The PDK used here is ASAP7 with modified .lib files: the timing, capacitance and power values were changed, while the .lef, .gds and wire RC files are unchanged. All results below are for the modified .lib, and differ from what the original PDK gives.

**config.mk**
```make
export PLATFORM = asap7
export DESIGN_NAME = moore_seq_detector_flat
export DESIGN_NICKNAME = d
export VERILOG_FILES = /design/src/rtl/seq_det_pkg.sv /design/src/rtl/moore_seq_detector_if.sv /design/src/rtl/seq_det_counter.sv /design/src/rtl/moore_seq_detector.sv /design/src/flat_wrapper.sv
export SDC_FILE = /design/constraint.sdc
export NUM_CORES = 1
export LEC_CHECK = 0
export BUFFER_PORTS_ARGS = -buffer_cell BUFx2_ASAP7_75t_R
export CAP_MARGIN = 25
export CORE_AREA = 1 1 9.4 9.6
export CORNER = TC
export CTS_BUF_LIST = BUFx4_ASAP7_75t_R BUFx8_ASAP7_75t_R BUFx16f_ASAP7_75t_R
export CTS_CLUSTER_DIAMETER = 30
export CTS_CLUSTER_SIZE = 8
export DETAILED_ROUTE_END_ITERATION = 12
export DIE_AREA = 0 0 10.4 10.6
export PLACE_DENSITY = 0.49
export RECOVER_POWER = 50
export SYNTH_ARGS = -nofsm -noshare
export SYNTH_HDL_FRONTEND = slang
export SYNTH_SLANG_ARGS = --single-unit
export TC_NLDM_LIB_FILES = /design/modified/asap7sc7p5t_AO_RVT_TT_nldm_211120.lib /design/modified/asap7sc7p5t_INVBUF_RVT_TT_nldm_220122.lib /design/modified/asap7sc7p5t_OA_RVT_TT_nldm_211120.lib /design/modified/asap7sc7p5t_SIMPLE_RVT_TT_nldm_211120.lib /design/modified/asap7sc7p5t_SEQ_RVT_TT_nldm_220123.lib
```
**constraint.sdc**
```tcl
# times in ps, capacitances in fF
create_clock -name clk -period 635 [get_ports clk]
set_clock_uncertainty 20 [all_clocks]
set_input_delay 63.5 -clock clk [delete_from_list [all_inputs] [get_ports clk]]
set_output_delay 63.5 -clock clk [all_outputs]
set_load 2 [all_outputs]
```
**src/rtl/seq_det_pkg.sv**
```systemverilog
// Shared types, defaults and the pattern-matching transition for the serial detector.
package seq_det_pkg;

  localparam int         PAT_W_MAX   = 16;
  localparam logic [3:0] PAT_RST_DEF = 4'b1010;
  localparam logic       OVL_RST_DEF = 1'b0;

  function automatic int st_width(input int pat_w);
    return $clog2(pat_w + 1);
  endfunction

  // Longest pattern prefix that is a suffix of (prefix of length s_eff, then b).
  // Loops are bounded by PAT_W_MAX so the function stays synthesizable.
  function automatic int next_state(input logic [PAT_W_MAX-1:0] pat, input int s,
                                    input logic b, input logic ovl, input int pat_w);
    int         s_eff;
    int         len;
    int         cj;
    int         res;
    logic       found;
    logic       ok;
    logic       cbit;
    logic [3:0] ci;
    logic [3:0] pi;
    res   = 0;
    found = 1'b0;
    s_eff = (s == pat_w && !ovl) ? 0 : s;
    len   = s_eff + 1;
    if (s <= pat_w) begin
      for (int k = PAT_W_MAX; k >= 1; k--) begin
        if (!found && k <= pat_w && k <= len) begin
          ok = 1'b1;
          for (int i = 0; i < PAT_W_MAX; i++) begin
            if (i < k) begin
              cj   = len - k + i;
              ci   = 4'(pat_w - 1 - cj);
              pi   = 4'(pat_w - 1 - i);
              cbit = (cj == s_eff) ? b : pat[ci];
              if (cbit != pat[pi]) ok = 1'b0;
            end
          end
          if (ok) begin
            found = 1'b1;
            res   = k;
          end
        end
      end
    end
    return res;
  endfunction

endpackage

```
**src/rtl/moore_seq_detector_if.sv**
```systemverilog
// Configuration, serial input and detect/count outputs of the pattern detector.
interface moore_seq_detector_if #(
  parameter int PAT_W = 4,
  parameter int CNT_W = 8
);
  logic             cfg_load;
  logic [PAT_W-1:0] pattern;
  logic             overlap;
  logic             in_valid;
  logic             in;
  logic             out;
  logic [CNT_W-1:0] match_count;

  modport master (
    output cfg_load, pattern, overlap, in_valid, in,
    input  out, match_count
  );

  modport slave (
    input  cfg_load, pattern, overlap, in_valid, in,
    output out, match_count
  );
endinterface

```
**src/rtl/seq_det_counter.sv**
```systemverilog
// Saturating event counter with synchronous clear; clear wins over increment.
module seq_det_counter #(
  parameter int CNT_W = 8
) (
  input  logic             clk,
  input  logic             clr,
  input  logic             inc,
  output logic [CNT_W-1:0] count
);

  always_ff @(posedge clk) begin
    if (clr) begin
      count <= '0;
    end else if (inc && count != '1) begin
      count <= count + 1'b1;
    end
  end

endmodule

```
**src/rtl/moore_seq_detector.sv**
```systemverilog
// Moore serial pattern detector: programmable pattern, overlap mode, valid qualifier,
// saturating match counter. out is decoded from the state register only.
module moore_seq_detector
  import seq_det_pkg::*;
#(
  parameter int               PAT_W   = 4,
  parameter int               CNT_W   = 8,
  parameter logic [PAT_W-1:0] PAT_RST = PAT_W'(PAT_RST_DEF),
  parameter logic             OVL_RST = OVL_RST_DEF
) (
  input logic                 clk,
  input logic                 rst,
  moore_seq_detector_if.slave bus
);

  localparam int              ST_W    = st_width(PAT_W);
  localparam logic [ST_W-1:0] ST_FULL = ST_W'(PAT_W);

  logic [ST_W-1:0]  st;
  logic [ST_W-1:0]  st_d;
  logic [PAT_W-1:0] pat_q;
  logic             ovl_q;
  logic             hit;

  always_ff @(posedge clk) begin
    if (rst) begin
      st    <= '0;
      pat_q <= PAT_RST;
      ovl_q <= OVL_RST;
    end else if (bus.cfg_load) begin
      st    <= '0;
      pat_q <= bus.pattern;
      ovl_q <= bus.overlap;
    end else begin
      st    <= st_d;
    end
  end

  // Out-of-range states recover to idle regardless of in_valid.
  always_comb begin
    st_d = st;
    hit  = 1'b0;
    if (st > ST_FULL) begin
      st_d = '0;
    end else if (bus.in_valid) begin
      st_d = ST_W'(next_state(PAT_W_MAX'(pat_q), int'(st), bus.in, ovl_q, PAT_W));
      hit  = (st_d == ST_FULL);
    end
  end

  assign bus.out = (st == ST_FULL);

  seq_det_counter #(.CNT_W(CNT_W)) u_cnt (
    .clk   (clk),
    .clr   (rst | bus.cfg_load),
    .inc   (hit),
    .count (bus.match_count)
  );

endmodule
```
**src/flat_wrapper.sv**
```systemverilog
// flat-port wrapper written by rule: the top's interface ports become plain ports
module moore_seq_detector_flat import seq_det_pkg::*;
#(
  parameter int               PAT_W   = 4,
  parameter int               CNT_W   = 8,
  parameter logic [PAT_W-1:0] PAT_RST = PAT_W'(PAT_RST_DEF),
  parameter logic             OVL_RST = OVL_RST_DEF
)
  (clk, rst, bus_cfg_load, bus_pattern, bus_overlap, bus_in_valid, bus_in, bus_out, bus_match_count);
  moore_seq_detector_if #(.PAT_W(PAT_W), .CNT_W(CNT_W)) bus_i ();
  input logic clk;
  input logic rst;
  input wire logic [$bits(bus_i.cfg_load)-1:0] bus_cfg_load;
  input wire logic [$bits(bus_i.pattern)-1:0] bus_pattern;
  input wire logic [$bits(bus_i.overlap)-1:0] bus_overlap;
  input wire logic [$bits(bus_i.in_valid)-1:0] bus_in_valid;
  input wire logic [$bits(bus_i.in)-1:0] bus_in;
  output wire logic [$bits(bus_i.out)-1:0] bus_out;
  output wire logic [$bits(bus_i.match_count)-1:0] bus_match_count;
  assign bus_i.cfg_load = bus_cfg_load;
  assign bus_i.pattern = bus_pattern;
  assign bus_i.overlap = bus_overlap;
  assign bus_i.in_valid = bus_in_valid;
  assign bus_i.in = bus_in;
  assign bus_out = bus_i.out;
  assign bus_match_count = bus_i.match_count;
  moore_seq_detector #(.PAT_W(PAT_W), .CNT_W(CNT_W), .PAT_RST(PAT_RST), .OVL_RST(OVL_RST)) u_core (.clk(clk), .rst(rst), .bus(bus_i));
endmodule
```
**asap7_excerpts/config.mk**
```make
# Some lines of asap7/config.mk
# The design's config.mk overrides what is set with ?=.
export DONT_USE_CELLS          = *x1p*_ASAP7* *xp*_ASAP7*
export DONT_USE_CELLS          += SDF* ICG*
export PLACE_DENSITY ?= 0.60
export MIN_ROUTING_LAYER       ?= M2
export MIN_CLK_ROUTING_LAYER   ?= M4
export MAX_ROUTING_LAYER       ?= M7
```
**asap7_excerpts/tech.lef**
```lef
# Some lines of asap7/lef/asap7_tech_1x_201209.lef
LAYER M1
  TYPE ROUTING ;
  DIRECTION VERTICAL ;
  PITCH 0.036 ;
  WIDTH 0.018 ;
END M1
LAYER M2
  TYPE ROUTING ;
  DIRECTION HORIZONTAL ;
  WIDTH 0.018 ;
  PITCH 0.045 0.036 ;
END M2
LAYER M3
  TYPE ROUTING ;
  DIRECTION VERTICAL ;
  PITCH 0.036 ;
  WIDTH 0.018 ;
END M3
LAYER M4
  TYPE ROUTING ;
  DIRECTION HORIZONTAL ;
  PITCH 0.048 ;
  WIDTH 0.024 ;
END M4
LAYER M5
  TYPE ROUTING ;
  DIRECTION VERTICAL ;
  PITCH 0.048 ;
  WIDTH 0.024 ;
END M5
LAYER M6
  TYPE ROUTING ;
  DIRECTION HORIZONTAL ;
  PITCH 0.064 ;
  WIDTH 0.032 ;
END M6
LAYER M7
  TYPE ROUTING ;
  DIRECTION VERTICAL ;
  PITCH 0.064 ;
  WIDTH 0.032 ;
  TYPE ROUTING ;
  DIRECTION VERTICAL ;
END M7
# Some lines of asap7/lef/asap7sc7p5t_28_R_1x_220121a.lef
SITE asap7sc7p5t
  CLASS CORE ;
  SIZE 0.054 BY 0.270 ;
END asap7sc7p5t
```
**asap7_excerpts/setRC.tcl**
```tcl
# Some lines of asap7/setRC.tcl
# Resistance in kohm and capacitance in fF, per um of wire. Final timing uses extracted values instead.
set_layer_rc -layer M2 -resistance 4.62311E-02 -capacitance 1.84542E-01
set_layer_rc -layer M3 -resistance 3.63251E-02 -capacitance 1.53955E-01
set_layer_rc -layer M4 -resistance 2.03083E-02 -capacitance 1.89434E-01
set_layer_rc -layer M5 -resistance 1.93005E-02 -capacitance 1.71593E-01
set_layer_rc -layer M6 -resistance 1.18619E-02 -capacitance 1.76146E-01
set_layer_rc -layer M7 -resistance 1.25311E-02 -capacitance 1.47030E-01
set_wire_rc -signal -resistance 3.23151E-02 -capacitance 1.73323E-01
set_wire_rc -clock -resistance 5.13971E-02 -capacitance 1.44549E-01
```
**asap7_excerpts/modified/cells.lib**
```liberty
/* modified .lib: these are not the original PDK's values */
/* An excerpt, not the whole library; the values are the modified ones that the flow read. Cells:
   for some kinds of gate, the type with the most total area after synthesis of the first run. Some
   cells of the worst setup path after layout of the first run are included. Delay tables are given
   for some arcs of that path, cut to the rows and columns near its slews and loads. Of an arc's
   conditions, only those that set its delay on the path are kept. Further tables are examples, with
   their first few index points only. All files have the units and conditions of the first. Other
   cells, attributes and tables are omitted. */
/* /design/modified/asap7sc7p5t_AO_RVT_TT_nldm_211120.lib (modified) */
library (asap7sc7p5t_AO_RVT_TT_nldm_211120) {
  delay_model : table_lookup;
  capacitive_load_unit (1,ff);
  leakage_power_unit : "1pW";
  time_unit : "1ps";
  voltage_unit : "1V";
  input_threshold_pct_fall : 50;
  input_threshold_pct_rise : 50;
  nom_voltage : 0.7;
  output_threshold_pct_fall : 50;
  output_threshold_pct_rise : 50;
  slew_lower_threshold_pct_fall : 10;
  slew_lower_threshold_pct_rise : 10;
  slew_upper_threshold_pct_fall : 90;
  slew_upper_threshold_pct_rise : 90;
  lu_table_template (delay_template_7x7_x1) {
    variable_1 : input_net_transition;
    variable_2 : total_output_net_capacitance;
  }
  power_lut_template (power_template_7x7_x1) {
    variable_1 : input_transition_time;
    variable_2 : total_output_net_capacitance;
  }
  cell (AO21x1_ASAP7_75t_R) {
    area : 0.08748;
    leakage_power () {
      value : 60.6665;
    }
    pin (Y) {
      direction : output;
      function : "(A1 * A2) + (B)";
      timing () {
        related_pin : "A2";
        timing_sense : positive_unate;
        timing_type : combinational;
        cell_rise (delay_template_7x7_x1) {
          index_1 ("80, 160");
          index_2 ("0.72, 1.44, 2.88");
          values ( \
            "52.647, 58.4917, 68.9797", \
            "65.0855, 71.1286, 81.6954" \
          );
        }
      }
      internal_power () {
        related_pin : "B";
        when : "(!A1 * !A2)";
        rise_power (power_template_7x7_x1) {
          index_1 ("5, 10, 20");
          index_2 ("0.72, 1.44");
          values ( \
            "0.0596325, 0.0620243", \
            "0.0571781, 0.0594348", \
            "0.0547732, 0.0566752" \
          );
        }
      }
    }
    pin (A1) {
      direction : input;
      capacitance : 0.589387;
      rise_capacitance : 0.589387;
      fall_capacitance : 0.580328;
    }
    pin (A2) {
      direction : input;
      capacitance : 0.604221;
      rise_capacitance : 0.604221;
      fall_capacitance : 0.603787;
    }
    pin (B) {
      direction : input;
      capacitance : 0.604981;
      rise_capacitance : 0.598381;
      fall_capacitance : 0.604981;
    }
  }
}
/* /design/modified/asap7sc7p5t_INVBUF_RVT_TT_nldm_220122.lib (modified) */
library (asap7sc7p5t_INVBUF_RVT_TT_nldm_211120) {
  lu_table_template (delay_template_7x7_x1) {
    variable_1 : input_net_transition;
    variable_2 : total_output_net_capacitance;
  }
  cell (BUFx3_ASAP7_75t_R) {
    area : 0.08748;
    pin (Y) {
      direction : output;
      function : "A";
      timing () {
        related_pin : "A";
        timing_sense : positive_unate;
        timing_type : combinational;
        cell_rise (delay_template_7x7_x1) {
          index_1 ("40, 80");
          index_2 ("5.76, 11.52");
          values ( \
            "38.1488, 47.469", \
            "46.6786, 56.006" \
          );
        }
      }
    }
    pin (A) {
      direction : input;
      capacitance : 0.566631;
      rise_capacitance : 0.566631;
      fall_capacitance : 0.566609;
    }
  }
  cell (BUFx6f_ASAP7_75t_R) {
    area : 0.1458;
    leakage_power () {
      value : 175.987;
    }
    pin (Y) {
      direction : output;
      function : "A";
    }
    pin (A) {
      direction : input;
      capacitance : 1.08258;
      rise_capacitance : 1.08152;
      fall_capacitance : 1.08258;
    }
  }
  cell (INVx1_ASAP7_75t_R) {
    area : 0.04374;
    leakage_power () {
      value : 34.788;
    }
    pin (Y) {
      direction : output;
      function : "!A";
      timing () {
        related_pin : "A";
        timing_sense : negative_unate;
        timing_type : combinational;
        cell_rise (delay_template_7x7_x1) {
          index_1 ("5, 10, 20");
          index_2 ("0.72, 1.44, 2.88");
          values ( \
            "7.94322, 11.3174, 17.9118", \
            "10.0043, 13.3583, 19.9098", \
            "13.3322, 17.5589, 24.3393" \
          );
        }
      }
    }
    pin (A) {
      direction : input;
      capacitance : 0.675722;
      rise_capacitance : 0.675722;
      fall_capacitance : 0.675415;
    }
  }
}
/* /design/modified/asap7sc7p5t_OA_RVT_TT_nldm_211120.lib (modified) */
library (asap7sc7p5t_OA_RVT_TT_nldm_211120) {
  lu_table_template (delay_template_7x7_x1) {
    variable_1 : input_net_transition;
    variable_2 : total_output_net_capacitance;
  }
  cell (OA211x2_ASAP7_75t_R) {
    area : 0.11664;
    leakage_power () {
      value : 115.666;
    }
    pin (Y) {
      direction : output;
      function : "(A1 * B * C) + (A2 * B * C)";
      timing () {
        related_pin : "A1";
        timing_sense : positive_unate;
        timing_type : combinational;
        cell_rise (delay_template_7x7_x1) {
          index_1 ("5, 10, 20");
          index_2 ("1.44, 2.88");
          values ( \
            "29.4356, 34.1201", \
            "31.0122, 35.7026", \
            "34.4753, 39.1487" \
          );
        }
      }
    }
    pin (A1) {
      direction : input;
      capacitance : 0.517378;
      rise_capacitance : 0.51211;
      fall_capacitance : 0.517378;
    }
    pin (A2) {
      direction : input;
      capacitance : 0.547922;
      rise_capacitance : 0.54765;
      fall_capacitance : 0.547922;
    }
    pin (B) {
      direction : input;
      capacitance : 0.417441;
      rise_capacitance : 0.417441;
      fall_capacitance : 0.410802;
    }
    pin (C) {
      direction : input;
      capacitance : 0.428721;
      rise_capacitance : 0.428721;
      fall_capacitance : 0.419607;
    }
  }
}
/* /design/modified/asap7sc7p5t_SIMPLE_RVT_TT_nldm_211120.lib (modified) */
library (asap7sc7p5t_SIMPLE_RVT_TT_nldm_211120) {
  lu_table_template (delay_template_7x7_x1) {
    variable_1 : input_net_transition;
    variable_2 : total_output_net_capacitance;
  }
  power_lut_template (power_template_7x7_x1) {
    variable_1 : input_transition_time;
    variable_2 : total_output_net_capacitance;
  }
  cell (AND2x2_ASAP7_75t_R) {
    area : 0.08748;
    leakage_power () {
      value : 61.4123;
    }
    pin (Y) {
      direction : output;
      function : "(A * B)";
    }
    pin (A) {
      direction : input;
      capacitance : 0.386661;
      rise_capacitance : 0.386661;
      fall_capacitance : 0.376082;
    }
    pin (B) {
      direction : input;
      capacitance : 0.421058;
      rise_capacitance : 0.42082;
      fall_capacitance : 0.421058;
    }
  }
  cell (AND5x2_ASAP7_75t_R) {
    area : 0.2916;
    pin (Y) {
      direction : output;
      function : "(A * B * C * D * E)";
      timing () {
        related_pin : "B";
        timing_sense : positive_unate;
        timing_type : combinational;
        cell_rise (delay_template_7x7_x1) {
          index_1 ("40, 80");
          index_2 ("5.76, 11.52, 23.04");
          values ( \
            "69.5103, 86.7773, 117.921", \
            "78.9329, 96.4337, 127.845" \
          );
        }
      }
    }
    pin (A) {
      direction : input;
      capacitance : 0.797932;
      rise_capacitance : 0.793248;
      fall_capacitance : 0.797932;
    }
    pin (B) {
      direction : input;
      capacitance : 0.759177;
      rise_capacitance : 0.759177;
      fall_capacitance : 0.731865;
    }
    pin (C) {
      direction : input;
      capacitance : 0.782254;
      rise_capacitance : 0.782254;
      fall_capacitance : 0.754416;
    }
    pin (D) {
      direction : input;
      capacitance : 0.758094;
      rise_capacitance : 0.758094;
      fall_capacitance : 0.725344;
    }
    pin (E) {
      direction : input;
      capacitance : 0.747947;
      rise_capacitance : 0.747947;
      fall_capacitance : 0.716478;
    }
  }
  cell (NAND2x1_ASAP7_75t_R) {
    area : 0.08748;
    leakage_power () {
      value : 52.0042;
    }
    pin (Y) {
      direction : output;
      function : "(!A) + (!B)";
      timing () {
        related_pin : "A";
        timing_sense : negative_unate;
        timing_type : combinational;
        cell_fall (delay_template_7x7_x1) {
          index_1 ("20, 40");
          index_2 ("0.72, 1.44, 2.88");
          values ( \
            "12.4449, 15.3749, 20.5776", \
            "15.4702, 19.0816, 25.1633" \
          );
        }
      }
      internal_power () {
        related_pin : "B";
        rise_power (power_template_7x7_x1) {
          index_1 ("5, 10, 20");
          index_2 ("0.72, 1.44, 2.88");
          values ( \
            "0.145421, 0.151206, 0.155891", \
            "0.1397, 0.144233, 0.149475", \
            "0.134041, 0.137489, 0.142713" \
          );
        }
      }
    }
    pin (A) {
      direction : input;
      capacitance : 1.03969;
      rise_capacitance : 1.03969;
      fall_capacitance : 1.00167;
    }
    pin (B) {
      direction : input;
      capacitance : 1.03985;
      rise_capacitance : 1.03829;
      fall_capacitance : 1.03985;
    }
  }
  cell (NOR2x1_ASAP7_75t_R) {
    area : 0.08748;
    leakage_power () {
      value : 52.5202;
    }
    pin (Y) {
      direction : output;
      function : "(!A * !B)";
      timing () {
        related_pin : "A";
        timing_sense : negative_unate;
        timing_type : combinational;
        cell_rise (delay_template_7x7_x1) {
          index_1 ("5, 10, 20");
          index_2 ("0.72, 1.44");
          values ( \
            "11.1104, 14.469", \
            "12.9104, 16.2955", \
            "15.7682, 19.535" \
          );
        }
      }
    }
    pin (A) {
      direction : input;
      capacitance : 1.13154;
      rise_capacitance : 1.08903;
      fall_capacitance : 1.13154;
    }
    pin (B) {
      direction : input;
      capacitance : 1.14941;
      rise_capacitance : 1.14941;
      fall_capacitance : 1.14662;
    }
  }
  cell (OR2x2_ASAP7_75t_R) {
    area : 0.08748;
    leakage_power () {
      value : 114.141;
    }
    pin (Y) {
      direction : output;
      function : "(A) + (B)";
      timing () {
        related_pin : "A";
        timing_sense : positive_unate;
        timing_type : combinational;
        cell_rise (delay_template_7x7_x1) {
          index_1 ("5, 10, 20");
          index_2 ("1.44, 2.88, 5.76");
          values ( \
            "33.4553, 39.5556, 50.4683", \
            "36.6452, 42.7744, 53.6921", \
            "42.7341, 48.7841, 59.6974" \
          );
        }
      }
    }
    pin (A) {
      direction : input;
      capacitance : 0.506717;
      rise_capacitance : 0.495458;
      fall_capacitance : 0.506717;
    }
    pin (B) {
      direction : input;
      capacitance : 0.520764;
      rise_capacitance : 0.520764;
      fall_capacitance : 0.519559;
    }
  }
  cell (XNOR2x1_ASAP7_75t_R) {
    area : 0.17496;
    pin (Y) {
      direction : output;
      function : "(A * B) + (!A * !B)";
      timing () {
        related_pin : "B";
        timing_sense : negative_unate;
        timing_type : combinational;
        when : "!A";
        cell_rise (delay_template_7x7_x1) {
          index_1 ("40, 80");
          index_2 ("1.44, 2.88");
          values ( \
            "34.4376, 45.0807", \
            "44.2185, 57.381" \
          );
        }
      }
    }
    pin (A) {
      direction : input;
      capacitance : 1.3828;
      rise_capacitance : 1.35259;
      fall_capacitance : 1.3828;
    }
    pin (B) {
      direction : input;
      capacitance : 1.37988;
      rise_capacitance : 1.36995;
      fall_capacitance : 1.37988;
    }
  }
  cell (XNOR2x2_ASAP7_75t_R) {
    area : 0.16038;
    leakage_power () {
      value : 182.133;
    }
    pin (Y) {
      direction : output;
      function : "(A * B) + (!A * !B)";
    }
    pin (A) {
      direction : input;
      capacitance : 0.885116;
      rise_capacitance : 0.881238;
      fall_capacitance : 0.885116;
    }
    pin (B) {
      direction : input;
      capacitance : 0.855717;
      rise_capacitance : 0.855717;
      fall_capacitance : 0.760551;
    }
  }
}
/* /design/modified/asap7sc7p5t_SEQ_RVT_TT_nldm_220123.lib (modified) */
library (asap7sc7p5t_SEQ_RVT_TT_nldm_220123) {
  lu_table_template (delay_template_7x7) {
    variable_1 : input_net_transition;
    variable_2 : total_output_net_capacitance;
  }
  power_lut_template (passive_power_template_7x1) {
    variable_1 : input_transition_time;
  }
  cell (DFFHQNx1_ASAP7_75t_R) {
    area : 0.2916;
    leakage_power () {
      value : 98.7869;
    }
    pin (QN) {
      direction : output;
      function : "IQN";
      timing () {
        related_pin : "CLK";
        timing_sense : non_unate;
        timing_type : rising_edge;
        cell_rise (delay_template_7x7) {
          index_1 ("10, 20, 40");
          index_2 ("0.72, 1.44, 2.88, 5.76");
          values ( \
            "87.5003, 96.2815, 110.57, 134.52", \
            "93.3653, 102.149, 116.436, 140.388", \
            "103.087, 111.874, 126.172, 150.116" \
          );
        }
      }
    }
    pin (CLK) {
      direction : input;
      capacitance : 0.517462;
      rise_capacitance : 0.517169;
      fall_capacitance : 0.517462;
      internal_power () {
        when : "(!D * !QN)";
        fall_power (passive_power_template_7x1) {
          index_1 ("5, 10");
          values ( \
            "0.367256, 0.365059" \
          );
        }
      }
    }
    pin (D) {
      direction : input;
      capacitance : 0.609116;
      rise_capacitance : 0.609116;
      fall_capacitance : 0.60572;
    }
    ff (IQN,IQNN) {
      clocked_on : "CLK";
      next_state : "!D";
    }
  }
}
```
Results with the modified .lib:
# ---- Use of the excerpt's cells after synthesis of the first run
# lib_cell n total_area_um2
set synth_cell_usage {}
lappend synth_cell_usage {DFFHQNx1 16 4.666}
lappend synth_cell_usage {AO21x1 20 1.750}
lappend synth_cell_usage {NAND2x1 14 1.225}
lappend synth_cell_usage {INVx1 19 0.831}
lappend synth_cell_usage {XNOR2x2 4 0.642}
lappend synth_cell_usage {AND2x2 7 0.612}
lappend synth_cell_usage {OA211x2 5 0.583}
lappend synth_cell_usage {NOR2x1 6 0.525}
lappend synth_cell_usage {XNOR2x1 3 0.525}
lappend synth_cell_usage {OR2x2 5 0.437}
lappend synth_cell_usage {AND5x2 1 0.292}
lappend synth_cell_usage {BUFx6f 2 0.292}
lappend synth_cell_usage {BUFx3 1 0.087}
lappend synth_cell_usage {{other types (18)} 38 4.622}
lappend synth_cell_usage {{all cells} 141 17.088}

# ---- Cell delays on the worst setup path of the routed design of the first run
# Extracted parasitics: loads include the wires, and delays are computed at the effective capacitance, not at the whole load.
dict set report layout_launch {
  path_kind {flip-flop to flip-flop}
  launch_clock_arrival_ps 58.9
}
# lib_cell pins edges wire_delay_in_ps input_slew_ps fanout output_load_fF arc_delay_ps t_out_ps
set layout_path_arcs {}
lappend layout_path_arcs {DFFHQNx1 CLK->QN rise->rise 0.0 22.8 3 1.78 106.8 165.8}
lappend layout_path_arcs {BUFx3 A->Y rise->rise 0.1 50.0 10 8.78 44.6 210.4}
lappend layout_path_arcs {AND2x2 B->Y rise->rise 1.6 37.8 6 4.30 46.3 258.3}
lappend layout_path_arcs {NAND2x1 A->Y rise->fall 0.2 33.0 1 0.57 13.7 272.2}
lappend layout_path_arcs {AO222x2 B2->Y fall->fall 0.0 15.0 5 5.91 96.6 368.9}
lappend layout_path_arcs {XNOR2x1 B->Y fall->rise 0.2 54.3 3 2.85 49.1 418.2}
lappend layout_path_arcs {AND5x2 B->Y rise->rise 0.2 61.9 13 12.01 91.9 510.3}
lappend layout_path_arcs {AO21x1 A2->Y rise->rise 3.4 85.8 1 0.58 52.4 566.1}
lappend layout_path_arcs {AND3x2 C->Y rise->rise 0.0 19.7 1 0.66 37.9 604.0}
dict set report layout_capture {
  arrival_time_ps 604.1
  t_required_ps 655.6
  setup_slack_ps 51.6
}

Results with the modified .lib:
==> results of run 1 <==
## cell type report
type	count	area, um^2	share of cell area [%]
multi-input combinational	99	10.7	52.8
sequential	16	4.67	23.1
timing repair buffer	26	1.94	9.58
tap	62	1.81	8.93
inverter	19	0.831	4.11
clock buffer	3	0.306	1.51
## metal layers
metal | vias up | GRT usage [%]
M7 | - | 0
M6 | 0 | 0
M5 | 0 | 0.924
M4 | 11 | 1.56
M3 | 41 | 7.59
M2 | 684 | 8.37
M1 | 519 | -
## Yosys cell counts
library cell | instances | area share, %
AO21x1 | 20 | 10
INVx1 | 19 | 4.9
DFFHQNx1 | 16 | 27
NAND2x1 | 14 | 7.2
AND2x2 | 7 | 3.6
NOR2x1 | 6 | 3.1
OA211x2 | 5 | 3.4
OAI21x1 | 5 | 3.4
OR2x2 | 5 | 2.6
OR3x1 | 5 | 2.6
AND3x2 | 4 | 2.4
XNOR2x2 | 4 | 3.8
OA21x2 | 3 | 1.8
XNOR2x1 | 3 | 3.1
AND3x1 | 2 | 1.0
AND4x1 | 2 | 1.2
AO33x2 | 2 | 1.7
AOI211x1 | 2 | 2.0
BUFx2 | 2 | 0.85
BUFx6f | 2 | 1.7
NAND3x1 | 2 | 1.9
OR4x1 | 2 | 1.2
AND5x2 | 1 | 1.7
AO221x1 | 1 | 0.85
AO222x2 | 1 | 1.0
AOI21x1 | 1 | 0.68
BUFx12f | 1 | 1.5
BUFx3 | 1 | 0.51
BUFx4f | 1 | 0.68
OA31x2 | 1 | 1.3
XOR2x2 | 1 | 0.94
## metrics by stage
stage	instances	hold WS, ps	power [W]
4_1_cts	225	8.26	0.0000479
6_report	225	8.37	0.0000473
3_3_place_gp	222	80.2	0.0000311
3_5_place_dp	222	80.1	0.0000310
5_1_grt	225	6.16	0.0000493
2_1_floorplan	141	54.9	0.0000290
## report_power, final
group / internal, W / switching [W] / total [W]
sequential: 0.0000194 / 0.000000494 / 0.0000199
clock: 0.00000772 / 0.00000950 / 0.0000172
combinational: 0.00000432 / 0.00000584 / 0.0000102
total: 0.0000314 / 0.0000158 / 0.0000473
## sequential cells by signal, summed over array words and instances (netlist names)
name and count:
u_core.st 3, u_core.pat_q 4, u_core.u_cnt.count 8, u_core.ovl_q 1
## final timing paths
path | startpoint | end | slack (ps) | cells after the start
setup reg to reg | u_core.st[1] | u_core.u_cnt.count[5] | 52 | 8
hold reg to reg | u_core.u_cnt.count[6] | u_core.u_cnt.count[6] | 107 | 2
setup / recovery | u_core.st[1] | u_core.u_cnt.count[5] | 52 | 8
hold / removal | bus_pattern[2] | u_core.pat_q[2] | 8 | 2
## logic make-up (layout without fill, tap and decap cells)
kind of cell / Yosys count / count (layout) / synth area share [%]
and+or+nand+nor: 50 / 50 / 28.3
AOI/OAI and AO/OA: 41 / 41 / 26.5
buffers and inverters: 26 / 48 / 10.2
DFF: 16 / 16 / 27.3
xor gates and xnor gates: 8 / 8 / 7.76
## worst reg2reg max path, stage delays in order, from the launching register on
cell,delay [ps]
DFFHQNx1,107
BUFx3,45
AND2x2,48
NAND2x1,14
AO222x2,97
XNOR2x1,49
AND5x2,92
AO21x1,56
AND3x2,38
==> results.toml, run 1 <==
[global_routing]
grt_max_degree = 14
grt_pass1_vias = 1209
gr-total-overflow = 0
grt_usage_pct = 3.80
grt_pass1_wl_um = 545

[power_and_ir_drop]
power_leakage_nw = 9.38
power.density_nw_per_um2 = 2340
peakVddDrop_mv = 0.511

[sta]
slew_headroom_pct = 70.2
setup_viol = 0
fmax_ghz = 1.71
setup_slack_ps = 51.6
finalCriticalPeriod_ps = 583
finalSetupTns_ps = 0
hold_violations = 0
final-max-slew-violation-count = 0
rsz0062_at_grt = "false"
fin_crit_sh_pct = 91.9
tightest_slew_ps = 95.3

[critical_path]
path_cells = "BUFx3 > AND2x2 > NAND2x1 > AO222x2 > XNOR2x1 > AND5x2 > AO21x1 > AND3x2"
arrival_ps = 604
crit_family = "simple AND/OR/NAND/NOR gates"
slowest_delay_ps = 107
crit_required_ps = 656
critPathMaxFanout = 13
critPathSlowestCell = "DFFHQNx1"
start_kind = "flip-flop"
endpoint_kind = "flip-flop"
crit_buf_inv = 1
worstSetupPathType = "flip-flop to flip-flop"

[clock_tree]
cts-resized-gates = 0
cts_sinks = 16
postCtsSetupRepairBufs = 0
cts_buffer_depth = 2
path_clk_slew_ps = 23
numCtsBuffers = 3
clk_latency_ps = 60
ctsRootBufferMaster = "BUFx4"
postCtsHoldBufs = 0
htreeDepth = 1
cts_tree = "built"

[yosys]
syn_avg_cell_area_um2 = 0.121
synthCells = 141
ys_seq_area_share_pct = 27.3
yosys_register_bits = 16
yosys_warnings = 1
synth_area_um2 = 17.1
syn-num-nets = 151
synthDistinctLibCells = 31

[route]
wl_m3_um = 163
drt-m2-wl_um = 143
top_layer_used = "M5"
wl_m4_um = 20
via_count = 1255
vias_per_cell = 5.58
post_drt_wl_per_cell_um = 1.49
wl_um = 336
drt_pass1_iterations = 3
drt_iter0_drc = 14
ant_nets = 0
drc = 0

[die]
die_area_um2 = 110
core_um2 = 70.1
ios = 19
die_h_um = 10.6
start_util_pct = 24.4
die_w_um = 10.4
rows = 31

[place]
portBuffers = 18
finalWeightedCongestion = 0.524
hpwl_um = 269
post-place-ws_ps = 47.6
placed_area_um2 = 20.0

[final_layout]
finalNetCount = 175
n_fill_cell = 345
layout_common_cells = "BUFx2, AO21x1, INVx1, DFFHQNx1, NAND2x1"
area_delta_synth_final_pct = 18.4
drive_above_1_share_pct = 38.7
num_antenna_cells = 0
design_area_um2 = 20.2
post-route-util_pct = 28.9
final_common_cell = "BUFx2"

[run_status]
outcome = "finished clean"

[min_path]
worstHoldPathType = "input pin to flip-flop"

[job]
maxCapViolCount = 0
No activity file was read; power rests on OpenSTA's default activity.
==> inputs of run 2 (changes only) <==
--- a/config.mk
+++ b/config.mk
@@ -7,13 +7,13 @@
 export LEC_CHECK = 0
 export BUFFER_PORTS_ARGS = -buffer_cell BUFx2_ASAP7_75t_R
 export CAP_MARGIN = 25
-export CORE_AREA = 1 1 9.4 9.6
+export CORE_AREA = 1 1 10.7 8.5
 export CORNER = TC
 export CTS_BUF_LIST = BUFx4_ASAP7_75t_R BUFx8_ASAP7_75t_R BUFx16f_ASAP7_75t_R
 export CTS_CLUSTER_DIAMETER = 30
 export CTS_CLUSTER_SIZE = 8
 export DETAILED_ROUTE_END_ITERATION = 12
-export DIE_AREA = 0 0 10.4 10.6
+export DIE_AREA = 0 0 11.7 9.5
 export PLACE_DENSITY = 0.49
 export RECOVER_POWER = 50
 export SYNTH_ARGS = -nofsm -noshare
Results with the modified .lib:
==> run 2 against run 1 <==
Non-clock buffer count decreased by 2; clock power increased by 5%; die area increased by 0.83%; clock-buffer cell count unchanged; final cell count decreased by 4.0%; via count decreased by 1.5%; design area decreased by 1.5%; critical path type unchanged; largest cell class unchanged.
==> results.toml, run 2 (same netlist as run 1, synthesis figures left out) <==
[place]
dp.cells = 212
post-place-ws_ps = 36.4
hpwl_um = 246
portBuffers = 18
finalWeightedCongestion = 0.534

[critical_path]
arrival_ps = 612
crit_cells = 7
crit_family = "simple AND/OR/NAND/NOR gates"
worstSetupPathType = "flip-flop to flip-flop"
start_kind = "flip-flop"
endpoint_kind = "flip-flop"
path_cells = "OR2x2 > AO21x1 > AO222x2 > XNOR2x1 > AND5x2 > AO21x1 > AND3x2"
slowest_delay_ps = 121
crit_buf_inv = 0
critPathMaxFanout = 13
startpoint = "u_core.st[1]"
crit_required_ps = 656
worstRegToRegCells = 7
rr_startpoint = "u_core.st[1]"
critPathSlowestCell = "DFFHQNx1"
cp_common_cell = "AO21x1"

[sta]
fmax_ghz = 1.69
finalCriticalPeriod_ps = 591
rsz0062_at_grt = "false"
hold_violations = 0
fin_crit_sh_pct = 93.1
final-max-slew-violation-count = 0
setup_viol = 0
setup_slack_ps = 44.0
slew_headroom_pct = 65.3
tightest_slew_ps = 111
finalSetupTns_ps = 0

[power_and_ir_drop]
peakVddDrop_mv = 0.709
finalPower_w = 0.0000479
power.density_nw_per_um2 = 2400
power_leakage_nw = 9.34

[route]
drt_iter0_drc = 12
post_drt_wl_per_cell_um = 1.39
drt-m2-wl_um = 139
ant_nets = 0
wl_m4_um = 21
via_count = 1236
drt_pass1_iterations = 3
wl_m3_um = 126
drc = 0
wl_um = 300
vias_per_cell = 5.72

[die]
die_h_um = 9.50
die_area_um2 = 111
start_util_pct = 24.3
core_um2 = 70.5
ios = 19
die_w_um = 11.7
rows = 27

[final_layout]
reg_top3 = "u_core.u_cnt.count: 8 flops, u_core.pat_q: 4 flops, u_core.st: 3 flops"
instances_no_fill = 216
area_delta_synth_final_pct = 16.6
drive_above_1_share_pct = 38.3
regMostFlops = "u_core.u_cnt.count"
largest_reg_flops = 8
num_antenna_cells = 0
layout_common_cells = "AO21x1, BUFx2, INVx1, DFFHQNx1, NAND2x1"
post-route-util_pct = 28.3
finalNetCount = 173

[run_status]
outcome = "finished clean"

[clock_tree]
path_clk_slew_ps = 23
cts_sinks = 16
numCtsBuffers = 3
ctsRootBufferMaster = "BUFx4"
clk_latency_ps = 60
htreeDepth = 1
cts_buffer_depth = 2
postCtsHoldBufs = 0
cts-resized-gates = 0
cts_tree = "built"
postCtsSetupRepairBufs = 0

[global_routing]
gr-total-overflow = 0
grt_pass1_wl_um = 497
grt_max_degree = 14
grt_usage_pct = 3.40
grt_pass1_vias = 1110

[min_path]
min_path_cells = 2
holdCritStartpoint = "bus_pattern[0]"
worstHoldPathType = "input pin to flip-flop"

[job]
maxCapViolCount = 0
[run 2: cell count changes in the layout (fill, tap and decap cells not counted), sizes merged]
cell  delta
INV      +1
BUF      -2
[run 2: final cells by class]
| cell class | count | area, um^2 |
|---|---|---|
| multi-input cells | 99 | 10.7 |
| flip-flops and latches | 16 | 4.67 |
| fillers | 334 | 50.5 |
| well taps | 54 | 1.57 |
| clock inverters | 1 | 0.0583 |
| inverters | 19 | 0.831 |
| repair buffers | 24 | 1.81 |
| clock buffers | 3 | 0.306 |
[run 2: power by group]
part / leakage (nW) / internal, W / switching (W) / total [W]
registers: 1.52 / 0.0000194 / 0.000000717 / 0.0000201
logic: 7.64 / 0.00000426 / 0.00000543 / 0.00000970
clock network: 0.189 / 0.00000798 / 0.0000101 / 0.0000181
total: 9.34 / 0.0000316 / 0.0000162 / 0.0000479
[run 2: through the flow]
| step | instance area [um^2] | hold slack [ps] |
|---|---|---|
| 2_1_floorplan | 17.1 | 54.9 |
| 3_3_place_gp | 19.6 | 80.2 |
| 3_5_place_dp | 19.6 | 80.2 |
| 4_1_cts | 20.0 | 7.14 |
| 5_1_grt | 19.9 | 6.69 |
| 6_report | 19.9 | 8.04 |
[run 2: worst reg2reg max path: cells and delay by family (launching register included)]
family                    cells  stage delay [ps]
AOI/OAI and AO/OA             3              189
xor gates and xnor gates      1               48
DFF                           1              121
and+or+nand+nor               3              194
[run 2: worst paths after layout]
check | end | slack, ps
worst min register to register | u_core.u_cnt.count[6] | 107
worst max register to register | u_core.u_cnt.count[3] | 44
worst min-delay path | u_core.pat_q[0] | 8
worst max-delay path | u_core.u_cnt.count[3] | 44
[run 2: layer usage]
metal,up-vias,part of all wire (%),GRT usage [%]
M7,-,0,0
M6,0,0,0
M5,0,4.0,1.08
M4,14,7.0,1.26
M3,54,42,5.81
M2,649,46,8.47
M1,519,-,-
